===== config.mk =====
export PLATFORM = ihp-sg13g2
export DESIGN_NAME = keypad_passcode
export DESIGN_NICKNAME = d
export VERILOG_FILES = /design/src/rtl/keypad_passcode.sv
export SDC_FILE = /design/constraint.sdc
export NUM_CORES = 1
export LEC_CHECK = 0
export BUFFER_PORTS_ARGS = -buffer_cell sg13g2_buf_2
export CAP_MARGIN = 20
export CORE_ASPECT_RATIO = 1.5
export CORE_MARGIN = 25
export CORE_UTILIZATION = 30
export CTS_CLUSTER_SIZE = 8
export DETAILED_ROUTE_END_ITERATION = 6
export HOLD_SLACK_MARGIN = 0.06
export PLACE_DENSITY = 0.44
export SYNTH_ARGS = -nofsm -noshare
export SYNTH_HDL_FRONTEND = slang
export SYNTH_SLANG_ARGS = --single-unit

===== constraint.sdc =====
create_clock -name sys_clk -period 3.3 [get_ports sys_clk]
set_input_delay 0.33 -clock sys_clk [delete_from_list [all_inputs] [get_ports sys_clk]]
set_output_delay 0.33 -clock sys_clk [all_outputs]
set_load 0.01 [all_outputs]

===== src/rtl/keypad_passcode.sv =====
// Keypad passcode lock: collects four BCD digits, compares on ENTER, and times
// an unlock window or an alarm lockout with one shared down-counter.
module keypad_passcode #(
  parameter logic [15:0] PASSCODE       = 16'h1234,
  parameter int unsigned UNLOCK_CYCLES  = 1000,
  parameter int unsigned LOCKOUT_CYCLES = 4000,
  parameter int unsigned MAX_FAIL       = 3
) (
  input  logic        sys_clk,
  input  logic        sys_rst_n,
  input  logic [3:0]  key_code,
  output logic [15:0] digits,
  output logic [2:0]  digit_cnt,
  output logic        unlock,
  output logic        alarm,
  output logic        err,
  output logic [1:0]  fail_cnt
);

  localparam int unsigned MAX_CYC = (UNLOCK_CYCLES > LOCKOUT_CYCLES) ? UNLOCK_CYCLES : LOCKOUT_CYCLES;
  localparam int unsigned CNT_W   = (MAX_CYC > 0) ? $clog2(MAX_CYC + 1) : 1;
  localparam logic [CNT_W-1:0] UNLOCK_LOAD  = CNT_W'(UNLOCK_CYCLES - 1);
  localparam logic [CNT_W-1:0] LOCKOUT_LOAD = CNT_W'(LOCKOUT_CYCLES - 1);
  localparam logic [3:0] NO_KEY = 4'hf;

  typedef enum logic [1:0] {
    ENTRY    = 2'd0,
    UNLOCKED = 2'd1,
    LOCKOUT  = 2'd2
  } state_t;

  state_t           state;
  logic [3:0]       key_prev;
  logic [CNT_W-1:0] cnt;

  logic       press;
  logic       is_digit;
  logic       is_clear;
  logic       is_enter;
  logic [3:0] digit_val;
  logic       fail_last;
  logic       code_ok;

  // Edge-detect a new key and decode it; held keys never re-trigger.
  always_comb begin
    press     = (key_code != NO_KEY) && (key_prev == NO_KEY);
    is_digit  = 1'b0;
    is_clear  = 1'b0;
    is_enter  = 1'b0;
    digit_val = 4'd0;
    unique case (key_code)
      4'h1, 4'h2, 4'h3, 4'h4, 4'h5, 4'h6, 4'h7, 4'h8, 4'h9: begin
        is_digit  = 1'b1;
        digit_val = key_code;
      end
      4'hb:    is_digit = 1'b1;
      4'ha:    is_clear = 1'b1;
      4'hc:    is_enter = 1'b1;
      default: ;
    endcase
    fail_last = (32'({30'd0, fail_cnt}) + 32'd1) >= MAX_FAIL;
    code_ok   = (digit_cnt == 3'd4) && (digits == PASSCODE);
  end

  always_ff @(posedge sys_clk or negedge sys_rst_n) begin
    if (!sys_rst_n) begin
      state     <= ENTRY;
      key_prev  <= NO_KEY;
      cnt       <= '0;
      digits    <= 16'd0;
      digit_cnt <= 3'd0;
      unlock    <= 1'b0;
      alarm     <= 1'b0;
      err       <= 1'b0;
      fail_cnt  <= 2'd0;
    end else begin
      key_prev <= key_code;
      err      <= 1'b0;
      unique case (state)
        ENTRY: begin
          if (press) begin
            if (is_digit && (digit_cnt < 3'd4)) begin
              digits    <= {digits[11:0], digit_val};
              digit_cnt <= digit_cnt + 3'd1;
            end else if (is_clear) begin
              digits    <= 16'd0;
              digit_cnt <= 3'd0;
            end else if (is_enter) begin
              digits    <= 16'd0;
              digit_cnt <= 3'd0;
              if (code_ok) begin
                state    <= UNLOCKED;
                unlock   <= 1'b1;
                fail_cnt <= 2'd0;
                cnt      <= UNLOCK_LOAD;
              end else begin
                err <= 1'b1;
                if (fail_last) begin
                  state    <= LOCKOUT;
                  alarm    <= 1'b1;
                  fail_cnt <= 2'd0;
                  cnt      <= LOCKOUT_LOAD;
                end else begin
                  fail_cnt <= fail_cnt + 2'd1;
                end
              end
            end
          end
        end
        UNLOCKED: begin
          // CLEAR relocks early; every other key is ignored while open.
          if ((cnt == '0) || (press && is_clear)) begin
            state     <= ENTRY;
            unlock    <= 1'b0;
            cnt       <= '0;
            digits    <= 16'd0;
            digit_cnt <= 3'd0;
          end else begin
            cnt <= cnt - CNT_W'(1);
          end
        end
        LOCKOUT: begin
          if (cnt == '0) begin
            state     <= ENTRY;
            alarm     <= 1'b0;
            digits    <= 16'd0;
            digit_cnt <= 3'd0;
          end else begin
            cnt <= cnt - CNT_W'(1);
          end
        end
        default: begin
          state  <= ENTRY;
          unlock <= 1'b0;
          alarm  <= 1'b0;
          cnt    <= '0;
        end
      endcase
    end
  end

endmodule


==> impl_metrics.csv, run 1 <==
group,metric,value,unit
clocking,cts_tree,"built",
run_status,status,"finished clean",
yosys,avgSynthCellArea,16.5,um2
power_and_ir_drop,power_density,333,nW/um2
critical_path,required,3.36,ns
yosys,syn_nets,259,
route,drt_iter0_drc,88,
grt,overflow,0,
power_and_ir_drop,power_switching,0.389,mW
yosys,synth_area_leader_cell,"dfrbpq_1",
yosys,yosys_register_bits,42,
route,drc_errors,0,
power_and_ir_drop,p_total,1.56,mW
yosys,yosysMostFrequentCell,"dfrbpq_1",
clocking,ctsHoldBuffers,0,
clocking,root_buffer,"buf_8",
sta,setup_tns,0,ns
clocking,path_clk_slew,0.03,ns
placed_design,globalplace.congestion,0.478,
die,core,13400,um2
layout,drive_gt1_frac,0.140,
route,firstDrtPassIters,4,
die,start_util,0.313,
yosys,netlist_instances,253,
clocking,clk_path_buf_depth,2,
power_and_ir_drop,p_int,1.17,mW
die,well_tap_count,0,
critical_path,start_kind,"register",
critical_path,path_max_fanout,8,
yosys,synthTopCellsByArea,"dfrbpq_1 49%, mux2_1 7.4%, and2_1 4.3%, nor2_1 3.7%, o21ai_1 3.3%",
sta,slew-limit-headroom,0.871,
grt,antenna_found_initial,0,
critical_path,cpPeakStageDelay,0.36,ns
clocking,cts_resized,0,
sta,fin_crit,2.04,ns
critical_path,cp_slowest_cell,"nand3_1",
sta,fmax,0.491,GHz
yosys,syn_area,4170,um2
grt,track_usage,0.0435,
power_and_ir_drop,ir_drop,0.00272,V
layout,syn_to_final_growth,12.5,%
die,dieArea,28500,um2
placed_design,port_buffers,29,
clocking,cts_setup_buffers,0,
critical_path,crit_chain,"nor4_2 -> nand3_1 -> or2_1 -> a221oi_1 -> buf_2 -> buf_1 -> mux2_1",
critical_path,critPathCapture,"digits[14]",
sta,hold_violations,0,
route,ant_nets,0,
yosys,ys_seq_area_frac,0.493,
sta,slew_violations,0,
critical_path,crit_buf_inv,2,
yosys,synth_top_area_frac,0.493,
die,die_y,194,um
clocking,cts.sinks,42,
layout,nets,302,
die,rows,37,
critical_path,crit_family,"simple AND/OR/NAND/NOR gates",
sta,setup_viol,0,
die,die_w,146,um
critical_path,worst-endpoint-arrival,2.09,ns
critical_path,path_class,"register to register",
grt,grt_pass1_wl,13.4,mm
route,routedWlPerCell,28.7,um
placed_design,dp_hpwl,6.72,mm
sta,rsz0062_at_grt,"false",
power_and_ir_drop,seq_power_share,0.563,
critical_path,end_kind,"register",
placed_design,place_area,4450,um2
job,cap_violations,0,
critical_path,r2r-end,"digits[14]",
power_and_ir_drop,leakage,554,nW
yosys,yosysUniqueCellTypes,28,
sta,post-route-period-util,0.617,
yosys,synth-main-ff-cell,"dfrbpq_1",
sta,drv_fanout,0,
yosys,yosys_warnings,1,
critical_path,r2r_start,"cnt[0]",
clocking,clock_latency,0.18,ns
critical_path,r2r.worst_path.cells,7,
route,totalWireLength,8.60,mm
layout,fin_area,4700,um2
layout,diodes,0,
critical_path,path_depth,7,
route,routed_via_density,6.40,
hold_path,hp-class,"register to register",
sta,whs,0.289,ns
power_and_ir_drop,switching_share,0.249,
power_and_ir_drop,pwr-share-clk,0.222,
grt,grt_pass1_vias,2067,
sta,skew,0.00267,ns
die,io_pins,30,
power_and_ir_drop,p_comb_frac,0.215,
route,vias,1921,
grt,grt_max_degree,9,
sta,tightestPinTransition,0.324,ns
clocking,numCtsBuffers,9,
yosys,synth_common_cells,"42 x dfrbpq_1, 21 x nor2_1, 20 x and2_1",
critical_path,rrSetupSlack,1.26,ns
clocking,h-tree-depth,3,
critical_path,crit_start,"cnt[0]",
[metrics by stage]
step | cells | setup slack (ns) | util
floorplan | 253 | 1.87 | -
finish | 300 | 1.26 | 0.352
global route | 300 | 1.09 | 0.352
CTS | 300 | 1.28 | 0.352
global placement | 285 | 1.34 | 0.333
detailed placement | 285 | 1.29 | 0.333
[worst reg2reg max path, stage by stage, from the launching register on]
cell	delay [ns]
dfrbpq_1	0.20
nor4_2	0.27
nand3_1	0.36
or2_1	0.18
a221oi_1	0.26
buf_2	0.21
buf_1	0.23
mux2_1	0.21
[registers in the layout (all words and copies together) (netlist names)]
register   cells
digits        16
cnt           12
key_prev       4
digit_cnt      3
fail_cnt       2
state          2
alarm          1
err            1
unlock         1
[kinds of logic (layout without fill, tap and decap cells)]
group / Yosys count / in the layout / synth area share
xor+xnor: 1 / 1 / 0.00348
mux: 17 / 17 / 0.0739
simple gates: 114 / 114 / 0.257
buf+inv: 33 / 80 / 0.0517
flops: 42 / 42 / 0.493
compound gates: 46 / 46 / 0.121
[cell type report]
| cell class | count | area (um2) |
|---|---|---|
| clock buffers | 9 | 212 |
| multi-input cells | 178 | 1900 |
| repair buffers | 47 | 396 |
| inverters | 18 | 98.0 |
| clock inverters | 6 | 32.7 |
| fillers | 902 | 8660 |
| flip-flops and latches | 42 | 2060 |
[per-layer routing]
metal / track usage / wire length (um)
Metal5: 0 / 0
Metal4: 0.00174 / 256
Metal3: 0.0650 / 3570
Metal2: 0.113 / 4770
[how the worst min path moves through the flow]
| stage | from | end | cells after the start |
|---|---|---|---|
| floorplan | unlock | unlock | 2 |
| global placement | unlock | unlock | 2 |
| detailed placement | unlock | unlock | 2 |
| CTS | unlock | unlock | 2 |
| global route | unlock | unlock | 2 |
| finish | unlock | unlock | 2 |
[power by group through the flow]
stage / combinational [mW] / sequential, mW / clock (mW)
2_1_floorplan: 0.249 / 0.871 / 0
3_3_place_gp: 0.339 / 0.887 / 0
3_5_place_dp: 0.335 / 0.887 / 0
4_1_cts: 0.338 / 0.880 / 0.359
5_1_grt: 0.378 / 0.891 / 0.379
6_report: 0.336 / 0.880 / 0.348
[layout by cell type, fill, tap and decap left out, types with 6 or more instances in the layout]
master	synthesis	layout
o21ai_1	15	15
nand3_1	10	10
buf_8	0	9
nand3b_1	6	6
a21oi_1	7	7
nand2_1	16	16
dfrbpq_1	42	42
a221oi_1	9	9
mux2_1	17	17
inv_1	18	24
nand2b_1	7	7
buf_2	5	30
buf_1	10	17
a22oi_1	10	10
nor2_1	21	21
and2_1	20	20
Power figures use the tool's default switching activity.
==> inputs of run 2 (changes only) <==
- clock period: 3.3 -> 2.1 ns (I/O delays scaled with it)
==> impl_metrics.csv, run 2 (synthesized netlist as in run 1, its figures left out) <==
group,metric,value,unit
layout,final_cell_mix,"42 x dfrbpq_1, 31 x buf_2, 24 x inv_1",
layout,top_register,"digits",
layout,multi_input_area,1900,um2
layout,syn_to_final_growth,13.6,%
route,routed_via_density,6.42,
die,rows,37,
placed_design,globalplace.congestion,0.479,
clocking,cts_resized,0,
placed_design,port_buffers,29,
clocking,ctsHoldBuffers,0,
sta,slew-limit-headroom,0.868,
layout,regArea,2060,um2
die,io_pins,30,
sta,slew_violations,0,
die,die_y,194,um
layout,final_common_cell,"dfrbpq_1",
sta,skew,0.00304,ns
clocking,h-tree-depth,3,
layout,diodes,0,
die,dieArea,28500,um2
layout,largest_reg_flops,16,
critical_path,end_kind,"register",
route,firstDrtPassIters,4,
grt,grt_max_degree,9,
die,die_w,146,um
route,wl_metal3,3.58,mm
sta,setup_viol,0,
placed_design,dp_hpwl,6.85,mm
route,wl_metal4,332,um
sta,post-route-period-util,0.768,
grt,overflow,0,
route,drt_iter0_drc,113,
critical_path,path_max_fanout,8,
layout,nets,308,
die,core,13400,um2
clocking,cts_setup_buffers,0,
critical_path,worst-endpoint-arrival,1.67,ns
sta,fin_crit,1.61,ns
route,drc_errors,0,
critical_path,path_class,"register to register",
route,ant_nets,0,
sta,setup_tns,0,ns
die,start_util,0.313,
layout,reg.largest.list,"digits (16), cnt (12), key_prev (4)",
critical_path,required,2.15,ns
job,cap_violations,0,
grt,grt_pass1_vias,2067,
route,routedWlPerCell,28.4,um
power_and_ir_drop,leakage,554,nW
grt,track_usage,0.0437,
layout,final_core_util,0.355,
sta,fmax,0.620,GHz
sta,drv_fanout,0,
sta,tightestPinTransition,0.331,ns
layout,drive_gt1_frac,0.141,
layout,fillers,892,
clocking,path_clk_slew,0.03,ns
grt,antenna_found_initial,0,
power_and_ir_drop,power_density,518,nW/um2
die,well_tap_count,0,
critical_path,start_kind,"register",
route,wl_metal2,4.78,mm
power_and_ir_drop,p_total,2.46,mW
route,totalWireLength,8.69,mm
route,vias,1963,
clocking,clk_path_buf_depth,2,
clocking,numCtsBuffers,9,
run_status,status,"finished clean",
clocking,clock_latency,0.17,ns
sta,rsz0062_at_grt,"false",
clocking,cts.sinks,42,
grt,grt_pass1_wl,13.7,mm
clocking,cts_tree,"built",
layout,fin_area,4740,um2
clocking,root_buffer,"buf_8",
hold_path,hp-class,"input port to register",
sta,hold_violations,0,
power_and_ir_drop,ir_drop,0.00960,V
placed_design,place_area,4500,um2
run 2: cell count changes in the layout (fill, tap and decap cells not counted), sizes merged:
cell and delta:
buf +6
run 2: layer usage:
metal,vias up,part of all wire,track usage
Metal2,903,0.55,0.113
Metal4,0,0.038,0.00347
Metal5,-,0,0
Metal3,35,0.41,0.0641
Metal1,1025,-,-
run 2: through the flow:
step / setup WS [ns] / instances / hold WS (ns)
global placement: 0.486 / 291 / 0.290
CTS: 0.487 / 306 / 0.157
finish: 0.487 / 306 / 0.166
detailed placement: 0.469 / 291 / 0.284
floorplan: 0.767 / 253 / 0.269
global route: 0.354 / 306 / 0.150
run 2: final timing paths:
path / startpoint / end / slack, ns / cells past startpoint
min: key_code[1] / key_prev[1] / 0.17 / 2
min in group asynchronous: sys_rst_n / digits[13] / 0.42 / 2
max: cnt[5] / cnt[6] / 0.49 / 8
min reg2reg: unlock / unlock / 0.29 / 2
max reg2reg: cnt[5] / cnt[6] / 0.49 / 8
max in group asynchronous: sys_rst_n / cnt[3] / 1.35 / 3
run 2: where the power goes:
group	total [mW]	internal [mW]	switching (mW)
sequential	1.38	1.29	0.0953
clock	0.541	0.323	0.217
combinational	0.534	0.237	0.297
run 2: critical path, stage by stage, from the launching register on:
cell,delay (ns)
dfrbpq_1,0.21
nor4_2,0.21
nand3_1,0.22
buf_1,0.17
a21oi_2,0.18
buf_1,0.21
buf_1,0.14
nand3_1,0.09
nand3b_1,0.06
run 2: final cells by class:
cell class                      count  area share
Multi-Input combinational cell    178       0.401
Clock inverter                      6     0.00689
Clock buffer                        9      0.0448
Sequential cell                    42       0.434
Inverter                           18      0.0207
Timing Repair Buffer               53      0.0930
==> inputs of run 3 (changes only) <==
- clock period: 2.1 -> 1.5 ns (I/O delays scaled with it)
==> impl_metrics.csv, run 3 (synthesized netlist as in run 1, its figures left out) <==
group,metric,value,unit
run_status,status,"finished clean",
power_and_ir_drop,pwr-share-clk,0.212,
layout,diodes,0,
route,drt_iter0_drc,105,
grt,antenna_found_initial,0,
route,firstDrtPassIters,4,
sta,tightestPinTransition,0.259,ns
route,routed_via_density,6.16,
critical_path,r2r-end,"digits[11]",
critical_path,start_kind,"register",
sta,fin_crit,1.39,ns
sta,rsz0062_at_grt,"true",
route,ant_nets,0,
grt,grt_pass1_wl,13.9,mm
critical_path,path_max_fanout,8,
hold_path,hp-class,"input port to register",
clocking,path_clk_slew,0.03,ns
die,dieArea,28500,um2
layout,final_cell_mix,"39 x dfrbpq_1, 39 x buf_1, 34 x buf_2",
clocking,root_buffer,"buf_8",
clocking,numCtsBuffers,9,
power_and_ir_drop,power_density,715,nW/um2
power_and_ir_drop,switching_share,0.248,
power_and_ir_drop,p_comb_frac,0.255,
die,die_w,146,um
clocking,clk_path_buf_depth,2,
sta,slew-limit-headroom,0.897,
grt,grt_max_degree,9,
power_and_ir_drop,p_int,2.70,mW
power_and_ir_drop,power_switching,0.894,mW
die,well_tap_count,0,
critical_path,required,1.55,ns
layout,largest_reg_flops,16,
power_and_ir_drop,ir_drop,0.00784,V
grt,track_usage,0.0445,
placed_design,globalplace.congestion,0.478,
critical_path,r2r_start,"cnt[4]",
clocking,h-tree-depth,3,
route,routedWlPerCell,27.3,um
sta,fmax,0.717,GHz
layout,reg.largest.list,"digits (16), cnt (12), key_prev (4)",
critical_path,path_class,"register to register",
clocking,cts_tree,"built",
placed_design,place_area,4670,um2
placed_design,dp_cells,306,
layout,top_register,"digits",
placed_design,port_buffers,29,
layout,syn_to_final_growth,20.6,%
grt,overflow,0,
power_and_ir_drop,seq_power_share,0.534,
sta,drv_fanout,0,
route,vias,2046,
route,totalWireLength,9.06,mm
critical_path,rrSetupSlack,0.11,ns
die,io_pins,30,
clocking,clock_latency,0.17,ns
layout,fin_area,5030,um2
die,core,13400,um2
critical_path,worst-endpoint-arrival,1.45,ns
die,start_util,0.313,
critical_path,end_kind,"register",
sta,whs,0.162,ns
power_and_ir_drop,leakage,537,nW
sta,skew,0.00431,ns
layout,final_cells,332,
layout,final_core_util,0.377,
route,drc_errors,0,
die,die_y,194,um
layout,nets,334,
job,cap_violations,0,
die,rows,37,
sta,hold_violations,0,
sta,setup_tns,0,ns
placed_design,dp_hpwl,7.01,mm
sta,post-route-period-util,0.930,
critical_path,crit_start,"cnt[4]",
sta,slew_violations,0,
critical_path,critPathCapture,"digits[11]",
sta,setup_viol,0,
layout,drive_gt1_frac,0.181,
critical_path,r2r.worst_path.cells,7,
grt,grt_pass1_vias,2058,
clocking,cts.sinks,42,
run 3: timing repair:
action                     CTS  global route
gates resized for setup      0            13
gates cloned                 0             0
hold buffers                 0             0
pin swaps                    1             5
setup endpoints to repair   10            29
setup buffers                1            10
run 3: how the worst min path moves through the flow:
stage | from | slack [ns] | endpoint | depth (start not counted)
finish | key_code[0] | 0.16 | key_prev[0] | 2
global route | key_code[0] | 0.16 | key_prev[0] | 2
CTS | key_code[0] | 0.15 | key_prev[0] | 2
detailed placement | unlock | 0.29 | unlock | 2
global placement | unlock | 0.29 | unlock | 2
floorplan | key_code[0] | 0.21 | key_prev[0] | 1
run 3: per-stage QoR:
stage                     total power [mW]  setup slack, ns
after floorplan                       2.46            0.167
after global placement                2.81           0.0136
after detailed placement              2.81         -0.00158
after CTS                             3.58          0.00557
after global routing                  3.80         -0.00626
final                                 3.60            0.106
run 3: per-layer routing:
layer   up-vias  part of all wire  global-route usage  wire length (um)
Metal1     1082                 -                   -                 -
Metal3       45              0.40              0.0647              3660
Metal2      919              0.55               0.118              4940
Metal4        0             0.050             0.00174               454
Metal5        -                 0                   0                 0
run 3: layout make-up:
type / instances / area (um2)
multi-input cells: 178 / 1920
flip-flops and latches: 42 / 2060
repair buffers: 79 / 706
inverters: 18 / 98.0
clock inverters: 6 / 32.7
clock buffers: 9 / 212
fillers: 901 / 8320
run 3: worst max-delay path, stage by stage (launching register included):
cell      delay (ns)
dfrbpq_2        0.19
nor4_2          0.20
nand3_1         0.20
or2_1           0.15
a221oi_1        0.14
buf_4           0.16
buf_8           0.10
mux2_1          0.15
run 3: power by group through the flow:
| stage | registers, mW | clock network (mW) | logic (mW) |
|---|---|---|---|
| final | 1.92 | 0.762 | 0.916 |
| after global routing | 1.95 | 0.832 | 1.02 |
| after CTS | 1.92 | 0.779 | 0.881 |
| after detailed placement | 1.93 | 0 | 0.876 |
| after global placement | 1.93 | 0 | 0.876 |
| after floorplan | 1.92 | 0 | 0.547 |
